File: config.mk
export PLATFORM = asap7
export DESIGN_NAME = ofmap_requant_packer
export DESIGN_NICKNAME = d
export VERILOG_FILES = /design/src/rtl/ofmap_requant_packer.sv
export SDC_FILE = /design/constraint.sdc
export NUM_CORES = 1
export LEC_CHECK = 0
export ABC_CLOCK_PERIOD_IN_PS = 6090
export BUFFER_PORTS_ARGS = -buffer_cell BUFx2_ASAP7_75t_R
export CORE_AREA = 1 1 30.5 30.7
export CORNER = WC
export CTS_BUF_LIST = BUFx2_ASAP7_75t_R
export DETAILED_ROUTE_END_ITERATION = 10
export DIE_AREA = 0 0 31.5 31.7
export PLACE_DENSITY = 0.65
export SYNTH_ARGS = -nofsm -noshare
export SYNTH_HDL_FRONTEND = slang
export SYNTH_SLANG_ARGS = --single-unit
File: constraint.sdc
# times in ps, capacitances in fF
create_clock -name clk -period 6090 [get_ports clk]
set_input_delay 1218 -clock clk [delete_from_list [all_inputs] [get_ports clk]]
set_output_delay 1218 -clock clk [all_outputs]
set_load 1 [all_outputs]
File: src/rtl/ofmap_requant_packer.sv
// Requantizes one PE-array ofmap vector (LANES x ACC_W) to int8 lanes, one lane
// per cycle, and presents the packed word on a ready/valid output.
module ofmap_requant_packer #(
  parameter int LANES = 8,
  parameter int ACC_W = 32,
  parameter int OUT_W = 8
) (
  input  logic                          clk,
  input  logic                          rst,
  input  logic                          i_valid,
  input  logic signed [ACC_W-1:0]       ofmap [0:LANES-1],
  input  logic        [4:0]             cfg_shift,
  input  logic                          cfg_relu,
  output logic        [OUT_W*LANES-1:0] o_data,
  output logic                          o_valid,
  input  logic                          o_ready,
  output logic                          o_busy,
  output logic                          o_overflow
);

  // state | meaning
  // IDLE  | no conversion running; buffer may hold a vector waiting for the output slot
  // CONV  | converting buffered lane lane_q; stalls on the last lane while o_data is unaccepted
  typedef enum logic {IDLE, CONV} state_t;

  localparam int LW = (LANES > 1) ? $clog2(LANES) : 1;
  localparam int PW = OUT_W * (LANES - 1);
  localparam logic [LW-1:0] LAST = LW'(LANES - 1);
  localparam logic signed [ACC_W:0] SAT_MAX = (ACC_W+1)'(2 ** (OUT_W - 1) - 1);
  localparam logic signed [ACC_W:0] SAT_MIN = ~SAT_MAX;

  state_t                      state_q;
  logic [LW-1:0]               lane_q;
  logic signed [ACC_W-1:0]     buf_q [0:LANES-1];
  logic [4:0]                  shift_q;
  logic                        relu_q;
  logic                        buf_full_q;
  logic [PW-1:0]               pack_q;
  logic [OUT_W*LANES-1:0]      data_q;
  logic                        valid_q;
  logic                        ovf_q;

  logic signed [ACC_W:0]       ext_d, rnd_d, shf_d;
  logic [OUT_W-1:0]            byte_d;
  logic                        finish, capture, start;

  // One extra bit of headroom keeps the rounding add from wrapping.
  always_comb begin
    ext_d = {buf_q[lane_q][ACC_W-1], buf_q[lane_q]};
    rnd_d = ext_d + ((ACC_W+1)'(1) << (shift_q - 5'd1));
    shf_d = (shift_q == 5'd0) ? ext_d : (rnd_d >>> shift_q);
    if (relu_q && shf_d[ACC_W]) shf_d = '0;
    byte_d = shf_d[OUT_W-1:0];
    if (shf_d > SAT_MAX)      byte_d = SAT_MAX[OUT_W-1:0];
    else if (shf_d < SAT_MIN) byte_d = SAT_MIN[OUT_W-1:0];
  end

  always_comb begin
    finish  = (state_q == CONV) && (lane_q == LAST) && (!valid_q || o_ready);
    capture = i_valid && (!buf_full_q || finish);
    start   = ((state_q == IDLE) ? (buf_full_q || capture) : (finish && capture))
              && (!valid_q || o_ready);
  end

  always_ff @(posedge clk or posedge rst) begin
    if (rst) begin
      state_q    <= IDLE;
      lane_q     <= '0;
      for (int k = 0; k < LANES; k++) buf_q[k] <= '0;
      shift_q    <= '0;
      relu_q     <= 1'b0;
      buf_full_q <= 1'b0;
      pack_q     <= '0;
      data_q     <= '0;
      valid_q    <= 1'b0;
      ovf_q      <= 1'b0;
    end else begin
      if (capture) begin
        buf_q   <= ofmap;
        shift_q <= cfg_shift;
        relu_q  <= cfg_relu;
      end
      if (capture)     buf_full_q <= 1'b1;
      else if (finish) buf_full_q <= 1'b0;
      if (i_valid && !capture) ovf_q <= 1'b1;
      if (finish) begin
        data_q  <= {byte_d, pack_q};
        valid_q <= 1'b1;
      end else if (o_ready) begin
        valid_q <= 1'b0;
      end
      if (start) begin
        state_q <= CONV;
        lane_q  <= '0;
      end else if (finish) begin
        state_q <= IDLE;
      end else if (state_q == CONV && lane_q != LAST) begin
        pack_q[lane_q*OUT_W +: OUT_W] <= byte_d;
        lane_q <= lane_q + LW'(1);
      end
    end
  end

  assign o_data     = data_q;
  assign o_valid    = valid_q;
  assign o_busy     = buf_full_q;
  assign o_overflow = ovf_q;

endmodule
# Word-level counts from Yosys, hierarchy flattened
# Cells that the tools add are included.
[classes] n_addsub=4 n_lt_le_gt_ge=3 n_eq_ne=3 shift=4 muxes=17 bitwise=3 n_reduce_logical=21
[op_table] cell="$bmux W32 S3" n=1
[op_table] cell="$mux W33" n=2
[op_table] cell="$mux W32" n=2
[op_table] cell="$bwmux W56" n=1
[op_table] cell="$shift A8 B34 Y56 const A" n=1
[op_table] cell="$shiftx A8 B34 Y56" n=1
[op_table] cell="$neg A6 Y34" n=1
[op_table] cell="$add A32 B33 Y33" n=1
[op_table] cell="$gt A33 B8 Y1 const B" n=1
[op_table] cell="$lt A33 B8 Y1 const B" n=1
[op_table] cell="$shl A1 B5 Y33 const A" n=1
[op_table] cell="$sshr A33 B5 Y33" n=1
[op_table] cell="$mux W8" n=2
[op_table] cell="$mux W3" n=3
[op_table] cell="$logic_and A1 B1 Y1" n=8
[op_table] cell="$reduce_bool A2 Y1" n=4
[op_table] cell="$mux W1" n=6
[op_table] cell="$logic_not A5 Y1" n=1
[op_table] cell="$sub A5 B1 Y5 const B" n=1
[op_table] cell="$ge A4 B4 Y1 const B" n=1
[op_table] cell="$not A3 Y4" n=1
[op_table] cell="$add A3 B1 Y3 const B" n=1
[op_table] cell="$eq A3 B3 Y1 const B" n=1
[op_table] cell="$logic_not A1 Y1" n=3
[op_table] cell="other kinds (6)" n=9
[totals] reg_bits=389 output_inout_bits=67 elab_cells=72

# Depth between registers and ports, before layout
# Gate-level depths: netlist of the first run.
[logic_depth] word_depth=14 ltp_mapped=27 ltp_nobuf=22

# Least setup slack after synthesis of the first run
# Ideal clock, no wire load.
[synth_path] kind="input-to-reg" startpoint="in o_ready" endpoint="reg buf_q[196] in the netlist's numbering" setup_ps=34.1 t_arrival_ps=1538.9 required_ps=6055.9 path_slack_ps=4517.0 stages=9 n_path_buf=4 path_cell_list="OR2x2 AND3x1 BUFx2 OAI21x1 BUFx2 BUFx2 BUFx2 NAND2x1 OA21x2"
[synth_between] elab_chain_len=4
[synth_rtl] item="start: declaration" line="16" rtl="input logic o_ready,"
[synth_rtl] item="$logic_or A1 B1 Y1" line="59" rtl="finish = (state_q == CONV) && (lane_q == LAST) && (!valid_q || o_ready);"
[synth_rtl] item="$logic_and A1 B1 Y1" line="59"
[synth_rtl] item="$logic_or A1 B1 Y1" line="60" rtl="capture = i_valid && (!buf_full_q || finish);"
[synth_rtl] item="$logic_and A1 B1 Y1" line="60"
[synth_rtl] item="end signal: assignment" line="79" rtl="buf_q <= ofmap;"
[synth_rtl] item="end: declaration" line="34" rtl="logic signed [ACC_W-1:0] buf_q [0:LANES-1];"
# No other way between the ends.
# A chain may end at the register's enable or synchronous reset.

# Worst setup path after layout of the first run
[layout_path] startpoint="in o_ready" endpoint="reg buf_q[245] in the netlist's numbering"
# The elaborated chain is that of the path after synthesis.

==> impl_metrics.json, run 1 <==
{
  "drc": 0,
  "n_antenna_cell": 0,
  "start_kind": "input port",
  "crit_path_end": "buf_q[245]",
  "worst_r2r_path_depth": 23,
  "yosys_warnings": 1,
  "pin_count": 333,
  "cp.arrival_ps": 2336,
  "via_count": 29700,
  "startpoint": "o_ready",
  "placed_area_um2": 424,
  "die_h_um": 31.7,
  "avgSynthCellArea_um2": 0.143,
  "gr-total-overflow": 0,
  "power_frac_comb": 0.689,
  "regToRegEndpoint": "pack_q[37]",
  "ys_ff_latch": 389,
  "postCtsSetupBuffers": 0,
  "ys_types": 50,
  "power_leakage_uw": 4.01,
  "fp-row-count": 109,
  "netSwitchingPower_uw": 233,
  "grtUsageTotal": 0.123,
  "final_max_slew_viol_count": 0,
  "swShare": 0.456,
  "grt_pass1_vias": 26400,
  "finClkSkew_ps": 21.2,
  "drt_iter0_markers": 827,
  "crit_family": "buffers and inverters",
  "die_x_um": 31.5,
  "final_layout_size_suffix_gt1_frac": 0.394,
  "area_delta_synth_final_pct": 11.6,
  "start_util": 0.448,
  "cts_tree": "done",
  "rsz0062_at_grt": "false",
  "cts_buffers": 73,
  "p_int_uw": 274,
  "worst-setup-path-type": "input port to register",
  "cts_resized": 0,
  "numClockSinks": 389,
  "drv_cap": 0,
  "clock_latency_ps": 180,
  "root_buffer": "BUFx2",
  "fmax_ghz": 0.454,
  "postLayoutCellArea_um2": 433,
  "status": "finished clean",
  "min_path_type": "register to register",
  "ys_seq_area_frac": 0.380,
  "finalSetupViolCount": 0,
  "worst_path_most_repeated_cell": "BUFx5",
  "total_power_uw": 511,
  "timing.reg2reg.setup_slack_ps": 4460,
  "synth_cells": 2714,
  "coreArea_um2": 866,
  "dr.pass1.iters": 4,
  "ff_latch_area_um2": 147,
  "synth.cell_area_um2": 388,
  "whs_path_depth": 2,
  "cp.depth": 10,
  "routedWlPerCell_um": 2.85,
  "tightestPinTransition_ps": 274,
  "post-route-util": 0.500,
  "timing.slew.headroom": 0.143,
  "synthFlopType": "DFFASRHQNx1",
  "ant_nets": 0,
  "cp.required_ps": 6222,
  "pwr-share-clk": 0.072,
  "slowest_delay_ps": 162,
  "multi_input_area_um2": 219,
  "htreeDepth": 3,
  "pwr-share-seq": 0.239,
  "path_cells": "BUFx2 > OR2x2 > AND3x1 > OAI21x1 > BUFx5 > BUFx6f > BUFx5 > BUFx5 > BUFx2 > OA21x2",
  "timing.final.crit_period_ps": 2204,
  "slowest_stage": "BUFx2",
  "critPathMaxFanout": 94,
  "cts_max_path_buffers": 3,
  "portBuffers": 332,
  "grt_start_max_net_pins": 95,
  "end_kind": "register",
  "setup_slack_ps": 3886,
  "fill_cells": 4505,
  "dieArea_um2": 999,
  "vdd_ir_drop_max_v": 0.000537,
  "fin_crit_sh": 0.362,
  "gp_congestion": 0.621,
  "cp.buffers_inverters": 6,
  "final-hold-violation-count": 0,
  "dp_slack_ps": 3787,
  "layout.nets": 3610,
  "wirelength_um": 10500,
  "cts_hold_buf": 0,
  "ys_async_sr_fraction": 1.00,
  "regToRegStartpoint": "lane_q[2]",
  "avgViaCountPerCell": 8.10,
  "dp_hpwl_um": 7880,
  "pwr_density_cell_mw_per_mm2": 1180,
  "grt_pass1_wl_um": 15500,
  "tns_ps": 0,
  "path_clk_slew_ps": 36
}
## layout make-up
cell class                 count  share of cell area
sequential                   389               0.341
tap                          273              0.0184
inverter                      95              0.0101
clock buffer                 109              0.0184
timing repair buffer         365              0.0633
tie                          389              0.0393
multi-input combinational   2030               0.507
clock inverter                16             0.00263
## registers in the layout, indices dropped and copies added (netlist names)
name / flops
o_busy: 1
buf_q: 256
relu_q: 1
lane_q: 3
o_data: 64
o_valid: 1
pack_q: 56
state_q: 1
shift_q: 5
o_overflow: 1
## metal layers
layer,GRT usage,routed length (um)
M7,0,0
M6,0,1
M5,0.0303,375
M4,0.0388,1270
M3,0.248,5070
M2,0.285,3750
## cells by family (layout without fill, tap and decap cells)
family	after synthesis	after routing	synth area share
AO/OA/AOI/OAI	957	957	0.307
XOR/XNOR	25	25	0.0103
adder cells (fa/ha/maj)	6	6	0.00222
buffers and inverters	294	585	0.0537
AND/OR/NAND/NOR	1042	1042	0.247
flip-flops	389	389	0.380
other	1	389	0.000113
## worst min-delay path: stages, from the launching register on
cell and delay [ps]:
DFFASRHQNx1 94, NAND2x1 17, OA21x2 24
## synthesized netlist by cell type, types with 24 or more instances
master,count,area [um^2]
AND4x1,46,4.69
OAI21x1,34,3.97
NAND2x1,470,41.1
OR2x2,41,3.59
AO221x1,33,4.81
AOI22x1,31,4.52
AOI211x1,24,4.20
DFFASRHQNx1,389,147
OR4x1,25,2.55
OA21x2,380,38.8
AO22x1,24,3.15
OA31x2,76,16.6
AND2x2,201,17.6
OR3x1,74,6.47
AO21x1,173,15.1
AND3x1,82,7.17
NOR2x1,41,3.59
INVx1,92,4.02
OA211x2,52,6.07
AOI21x1,35,4.08
BUFx2,161,11.7
## metrics by stage
step / cells / hold WS [ps]
final: 3666 / 90.2
after global routing: 3666 / 95.5
after CTS: 3666 / 91.7
after detailed placement: 3541 / 101
after global placement: 3541 / 101
after floorplan: 3102 / 98.4
## power by group through the flow
stage | logic [uW] | registers [uW] | clock network [uW]
floorplan | 311 | 123 | 0
global placement | 345 | 124 | 0
detailed placement | 348 | 124 | 0
CTS | 349 | 122 | 37.3
global route | 365 | 124 | 39.9
finish | 352 | 122 | 36.9
## placed cells by master, fill, tap and decap left out, types with 11 or more instances in the layout
| cell | instances |
|---|---|
| AOI221x1 | 21 |
| AO32x1 | 14 |
| INVx2 | 17 |
| BUFx2 | 451 |
| AOI21x1 | 35 |
| AND5x1 | 13 |
| AND3x1 | 82 |
| AO21x1 | 173 |
| OR4x1 | 25 |
| OA21x2 | 380 |
| NOR3x1 | 22 |
| OAI21x1 | 34 |
| INVx1 | 86 |
| BUFx5 | 11 |
| TIEHIx1 | 389 |
| AO221x1 | 33 |
| AND4x1 | 46 |
| OR3x1 | 74 |
| XNOR2x2 | 17 |
| OR2x2 | 41 |
| AOI22x1 | 31 |
| DFFASRHQNx1 | 389 |
| AND2x2 | 201 |
| NOR2x1 | 41 |
| AO22x1 | 24 |
| OA211x2 | 52 |
| NAND2x1 | 470 |
| AO31x2 | 17 |
| NAND3x1 | 11 |
| OA31x2 | 76 |
| AOI211x1 | 24 |
## how the worst min path moves through the flow
stage	startpoint	to	slack, ps
after floorplan	buf_q[160]	buf_q[160]	98
after global placement	buf_q[66]	buf_q[66]	101
after detailed placement	buf_q[91]	buf_q[91]	101
after CTS	pack_q[52]	o_data[52]	92
after global routing	pack_q[52]	o_data[52]	96
final	pack_q[52]	o_data[52]	90
(Power assumes the default switching activity.)
==> run 2: changes to the inputs <==
--- a/config.mk
+++ b/config.mk
@@ -5,13 +5,14 @@
 export SDC_FILE = /design/constraint.sdc
 export NUM_CORES = 1
 export LEC_CHECK = 0
-export ABC_CLOCK_PERIOD_IN_PS = 6090
+export ABC_AREA = 1
+export ABC_CLOCK_PERIOD_IN_PS = 2230
 export BUFFER_PORTS_ARGS = -buffer_cell BUFx2_ASAP7_75t_R
-export CORE_AREA = 1 1 30.5 30.7
+export CORE_AREA = 1 1 32.3 32.5
 export CORNER = WC
 export CTS_BUF_LIST = BUFx2_ASAP7_75t_R
 export DETAILED_ROUTE_END_ITERATION = 10
-export DIE_AREA = 0 0 31.5 31.7
+export DIE_AREA = 0 0 33.3 33.5
 export PLACE_DENSITY = 0.65
 export SYNTH_ARGS = -nofsm -noshare
 export SYNTH_HDL_FRONTEND = slang
==> constraint.sdc (replaced) <==
# times in ps, capacitances in fF
create_clock -name clk -period 2230 [get_ports clk]
set_input_delay 446 -clock clk [delete_from_list [all_inputs] [get_ports clk]]
set_output_delay 446 -clock clk [all_outputs]
set_load 1 [all_outputs]
==> impl_metrics.json, run 2 <==
{
  "gr-total-overflow": 0,
  "grt_pass1_wl_um": 16500,
  "synth.cell_area_um2": 437,
  "root_buffer": "BUFx2",
  "timing.reg2reg.setup_slack_ps": 712,
  "layout_common_cells": "775 x NOR2x1, 454 x BUFx2, 429 x AOI21x1, 389 x DFFASRHQNx1, 389 x TIEHIx1",
  "die_x_um": 33.3,
  "layout.nets": 4367,
  "via_count": 32100,
  "path_clk_slew_ps": 42,
  "vdd_ir_drop_max_v": 0.00110,
  "cp.arrival_ps": 1660,
  "cts_resized": 0,
  "portBuffers": 332,
  "avgSynthCellArea_um2": 0.127,
  "critPathMaxFanout": 40,
  "die_h_um": 33.5,
  "min_path_type": "register to register",
  "wl_m2_um": 4240,
  "fin_crit_sh": 0.681,
  "largest_reg_flops": 256,
  "drt_iter0_markers": 607,
  "ys_types": 41,
  "final-hold-violation-count": 0,
  "start_util": 0.447,
  "ys_async_sr_fraction": 1.00,
  "postCtsSetupBuffers": 0,
  "timing.final.crit_period_ps": 1518,
  "n_antenna_cell": 0,
  "cts_buffers": 72,
  "wirelength_um": 10900,
  "tns_ps": 0,
  "status": "finished clean",
  "synthTopCellsByArea": "DFFASRHQNx1 34%, NOR2x1 16%, AOI21x1 11%",
  "synthTopCellsByCount": "775 x NOR2x1, 429 x AOI21x1, 389 x DFFASRHQNx1, 387 x OAI21x1, 376 x AO21x1",
  "start_kind": "register",
  "ant_nets": 0,
  "area_delta_synth_final_pct": 10.5,
  "synthFlopType": "DFFASRHQNx1",
  "final_max_slew_viol_count": 0,
  "place_inst": 4317,
  "drv_cap": 0,
  "finalSetupViolCount": 0,
  "final_layout_size_suffix_gt1_frac": 0.153,
  "drc": 0,
  "coreArea_um2": 979,
  "netlist.area_leader.share": 0.337,
  "synth_cells": 3456,
  "dr.pass1.iters": 4,
  "end_kind": "register",
  "m4_length_um": 1080,
  "gp_congestion": 0.621,
  "total_power_uw": 1530,
  "synth.most_common_cell": "NOR2x1",
  "finClkSkew_ps": 26.5,
  "tightestPinTransition_ps": 293,
  "final_cells": 4441,
  "grtUsageTotal": 0.118,
  "cts_hold_buf": 0,
  "cts_tree": "done",
  "avgViaCountPerCell": 7.22,
  "numClockSinks": 389,
  "ys_seq_area_frac": 0.337,
  "grt_start_max_net_pins": 99,
  "ys_ff_latch": 389,
  "cp.required_ps": 2372,
  "fmax_ghz": 0.659,
  "rsz0062_at_grt": "false",
  "pwr_density_cell_mw_per_mm2": 3170,
  "largest_register": "buf_q",
  "htreeDepth": 3,
  "worst-setup-path-type": "register to register",
  "fp-row-count": 116,
  "wl_m3_um": 5250,
  "dieArea_mm2": 0.00112,
  "clock_latency_ps": 189,
  "pin_count": 333,
  "yosys_warnings": 1,
  "routedWlPerCell_um": 2.46,
  "slowest_delay_ps": 127,
  "dp_hpwl_um": 8570,
  "final_common_cell": "NOR2x1",
  "timing.slew.headroom": 0.0847,
  "cts_max_path_buffers": 3,
  "power_leakage_uw": 4.18,
  "yosys.area.top_type": "DFFASRHQNx1",
  "grt_pass1_vias": 28500,
  "slowest_stage": "BUFx5"
}
-- run 2: path summary, 6_finish.rpt --
path | from | end | depth (start not counted)
worst min-delay path | pack_q[16] | o_data[16] | 2
worst max-delay path | lane_q[1] | pack_q[40] | 29
max in group asynchronous | rst | buf_q[20] | 4
worst max register to register | lane_q[1] | pack_q[40] | 29
worst min register to register | pack_q[16] | o_data[16] | 2
min in group asynchronous | rst | buf_q[255] | 2
-- run 2: routing by layer --
layer | vias up | track usage
M5 | 2 | 0.0269
M6 | 0 | 0
M3 | 1765 | 0.232
M2 | 17800 | 0.286
M7 | - | 0
M1 | 12200 | -
M4 | 294 | 0.0329
-- run 2: cells by family after synthesis --
| logic type | share of synthesized area |
|---|---|
| buffers and inverters | 0.0802 |
| XOR/XNOR | 0.00734 |
| AND/OR/NAND/NOR | 0.269 |
| flip-flops | 0.337 |
| other | 0.000100 |
| adder cells (fa/ha/maj) | 0.000467 |
| AO/OA/AOI/OAI | 0.306 |
-- run 2: metrics by stage --
step | utilization | instance area (um^2) | setup WS (ps) | hold slack (ps)
after floorplan | - | 454 | 845 | 99.2
after global placement | 0.484 | 474 | 780 | 100
after detailed placement | 0.484 | 474 | 753 | 102
after CTS | 0.493 | 483 | 754 | 87.8
after global routing | 0.493 | 483 | 643 | 89.6
final | 0.493 | 483 | 712 | 87.3
-- run 2: power breakdown --
group	total (uW)	internal, uW	switching, uW
Sequential	351	285	64.9
Combinational	1080	395	684
Clock	99.3	38.2	61.0
-- run 2: layout make-up --
cell class                      instances  area [um^2]
Inverter                              382         17.3
Clock buffer                          104         7.58
Tie cell                              389         17.0
Clock inverter                         20         1.53
Multi-Input combinational cell       2486          255
Sequential cell                       389          147
Timing Repair Buffer                  380         29.0
Tap cell                              291         8.49
Fill cell                            5489          496
-- run 2: worst max-delay path, delay by kind of cell (launching register included) --
kind,cells,cell delay [ps]
compound gates,9,415
buf+inv,6,398
flops,1,115
simple gates,14,489
==> run 3: changes to the inputs <==
--- a/config.mk
+++ b/config.mk
@@ -5,14 +5,14 @@
 export SDC_FILE = /design/constraint.sdc
 export NUM_CORES = 1
 export LEC_CHECK = 0
-export ABC_AREA = 1
-export ABC_CLOCK_PERIOD_IN_PS = 2230
+export ABC_AREA = 0
+export ABC_CLOCK_PERIOD_IN_PS = 1523
 export BUFFER_PORTS_ARGS = -buffer_cell BUFx2_ASAP7_75t_R
-export CORE_AREA = 1 1 32.3 32.5
+export CORE_AREA = 1 1 30.5 30.7
 export CORNER = WC
 export CTS_BUF_LIST = BUFx2_ASAP7_75t_R
 export DETAILED_ROUTE_END_ITERATION = 10
-export DIE_AREA = 0 0 33.3 33.5
+export DIE_AREA = 0 0 31.5 31.7
 export PLACE_DENSITY = 0.65
 export SYNTH_ARGS = -nofsm -noshare
 export SYNTH_HDL_FRONTEND = slang
==> constraint.sdc (replaced) <==
# times in ps, capacitances in fF
create_clock -name clk -period 1523 [get_ports clk]
set_input_delay 304.6 -clock clk [delete_from_list [all_inputs] [get_ports clk]]
set_output_delay 304.6 -clock clk [all_outputs]
set_load 1 [all_outputs]
==> impl_metrics.json, run 3 (synthesized netlist as in run 1, its figures left out) <==
{
  "final_cells": 3676,
  "cp.required_ps": 1666,
  "grt_start_max_net_pins": 98,
  "grt_use_m4": 0.0349,
  "htreeDepth": 3,
  "coreArea_um2": 866,
  "numClockSinks": 389,
  "status": "finished clean",
  "die_h_um": 31.7,
  "final-hold-violation-count": 0,
  "critPathMaxFanout": 81,
  "start_util": 0.448,
  "grt_pass1_vias": 26600,
  "dieArea_um2": 999,
  "cts_max_path_buffers": 3,
  "power_leakage_uw": 4.03,
  "timing.slew.headroom": 0.127,
  "p_int_uw": 1090,
  "tns_ps": 0,
  "vdd_ir_drop_max_v": 0.00229,
  "finalSetupViolCount": 0,
  "largest_register": "buf_q",
  "pwr_density_cell_mw_per_mm2": 4700,
  "wl_m3_um": 5190,
  "final_common_cell": "NAND2x1",
  "cts_hold_buf": 0,
  "power_frac_comb": 0.690,
  "wirelength_um": 10600,
  "netSwitchingPower_uw": 938,
  "n_antenna_cell": 0,
  "end_kind": "register",
  "fmax_ghz": 0.696,
  "top_usage_layer": "M2",
  "root_buffer": "BUFx2",
  "pwr-share-seq": 0.240,
  "m3_usage": 0.251,
  "swShare": 0.461,
  "fin_crit_sh": 0.944,
  "pin_count": 333,
  "rsz0062_at_grt": "false",
  "layout.nets": 3622,
  "drt_iter0_markers": 964,
  "postLayoutCellArea_um2": 434,
  "timing.final.crit_period_ps": 1437,
  "setup_slack_ps": 85.7,
  "cts_tree": "done",
  "dr.pass1.iters": 4,
  "total_power_uw": 2040,
  "grt_use_m2": 0.292,
  "grtUsageTotal": 0.124,
  "finClkSkew_ps": 28.2,
  "largest_reg_flops": 256,
  "final_max_slew_viol_count": 0,
  "gp_congestion": 0.630,
  "m4_length_um": 1260,
  "ant_nets": 0,
  "avgViaCountPerCell": 8.18,
  "drv_cap": 0,
  "area_delta_synth_final_pct": 11.8,
  "path_clk_slew_ps": 40,
  "cts_resized": 0,
  "postCtsSetupBuffers": 0,
  "grt_pass1_wl_um": 15700,
  "fp-row-count": 109,
  "placed_area_um2": 425,
  "drc": 0,
  "final_layout_size_suffix_gt1_frac": 0.396,
  "routedWlPerCell_um": 2.89,
  "portBuffers": 332,
  "wl_m2_um": 3790,
  "layout_common_cells": "470 x NAND2x1, 451 x BUFx2, 389 x DFFASRHQNx1, 389 x TIEHIx1, 380 x OA21x2",
  "clock_latency_ps": 183,
  "die_x_um": 31.5,
  "place_inst": 3554,
  "cts_buffers": 72,
  "gr-total-overflow": 0,
  "cp.arrival_ps": 1581,
  "pwr-share-clk": 0.070,
  "worst-setup-path-type": "register to register",
  "tightestPinTransition_ps": 279,
  "via_count": 30100,
  "fill_cells": 4525,
  "min_path_type": "register to register",
  "dp_slack_ps": 131,
  "start_kind": "register",
  "dp_hpwl_um": 8150
}
==> run 3: final timing paths <==
check / start / end / slack, ps / depth (start not counted)
min reg2reg: pack_q[23] / o_data[23] / 90 / 2
min in group asynchronous: rst / buf_q[94] / 138 / 2
max in group asynchronous: rst / o_data[4] / 998 / 4
min: pack_q[23] / o_data[23] / 90 / 2
max: lane_q[1] / pack_q[12] / 86 / 19
max reg2reg: lane_q[1] / pack_q[12] / 86 / 19
==> run 3: metrics by stage <==
step | util | hold WS (ps)
after floorplan | - | 98.4
after CTS | 0.501 | 91.8
final | 0.501 | 89.7
after global placement | 0.490 | 101
after global routing | 0.501 | 93.4
after detailed placement | 0.490 | 101
==> run 3: layer usage <==
metal | part of all wire | vias up
M6 | 0.00028 | 2
M5 | 0.036 | 4
M3 | 0.49 | 2343
M4 | 0.12 | 332
M1 | - | 10600
M2 | 0.36 | 16800
M7 | 0 | -
==> run 3: worst max-delay path, cell delays in order (launching register included) <==
cell	delay, ps
DFFASRHQNx1	119
BUFx6f	79
BUFx3	100
NAND2x1	70
OR2x2	52
OA211x2	53
AO22x1	69
XOR2x2	80
AND4x1	41
AO32x1	54
AO211x2	45
OR4x1	82
OR2x2	70
NAND2x1	38
AO21x1	42
AND4x1	46
AND5x1	61
AND5x1	90
OA211x2	89
OA31x2	58
==> run 3: area by class of cell <==
class / count / area (um^2) / share of cell area
clock buffers: 97 / 7.07 / 0.0163
repair buffers: 378 / 28.5 / 0.0659
clock inverters: 25 / 1.66 / 0.00383
tie cells: 389 / 17.0 / 0.0392
inverters: 95 / 4.39 / 0.0101
well taps: 273 / 7.96 / 0.0184
flip-flops and latches: 389 / 147 / 0.340
multi-input cells: 2030 / 219 / 0.506
==> run 3: power by group through the flow <==
stage,clock [uW],sequential [uW],combinational (uW)
floorplan,0,483,1240
global placement,0,493,1370
detailed placement,0,493,1380
CTS,145,487,1390
global route,154,493,1450
finish,143,488,1400
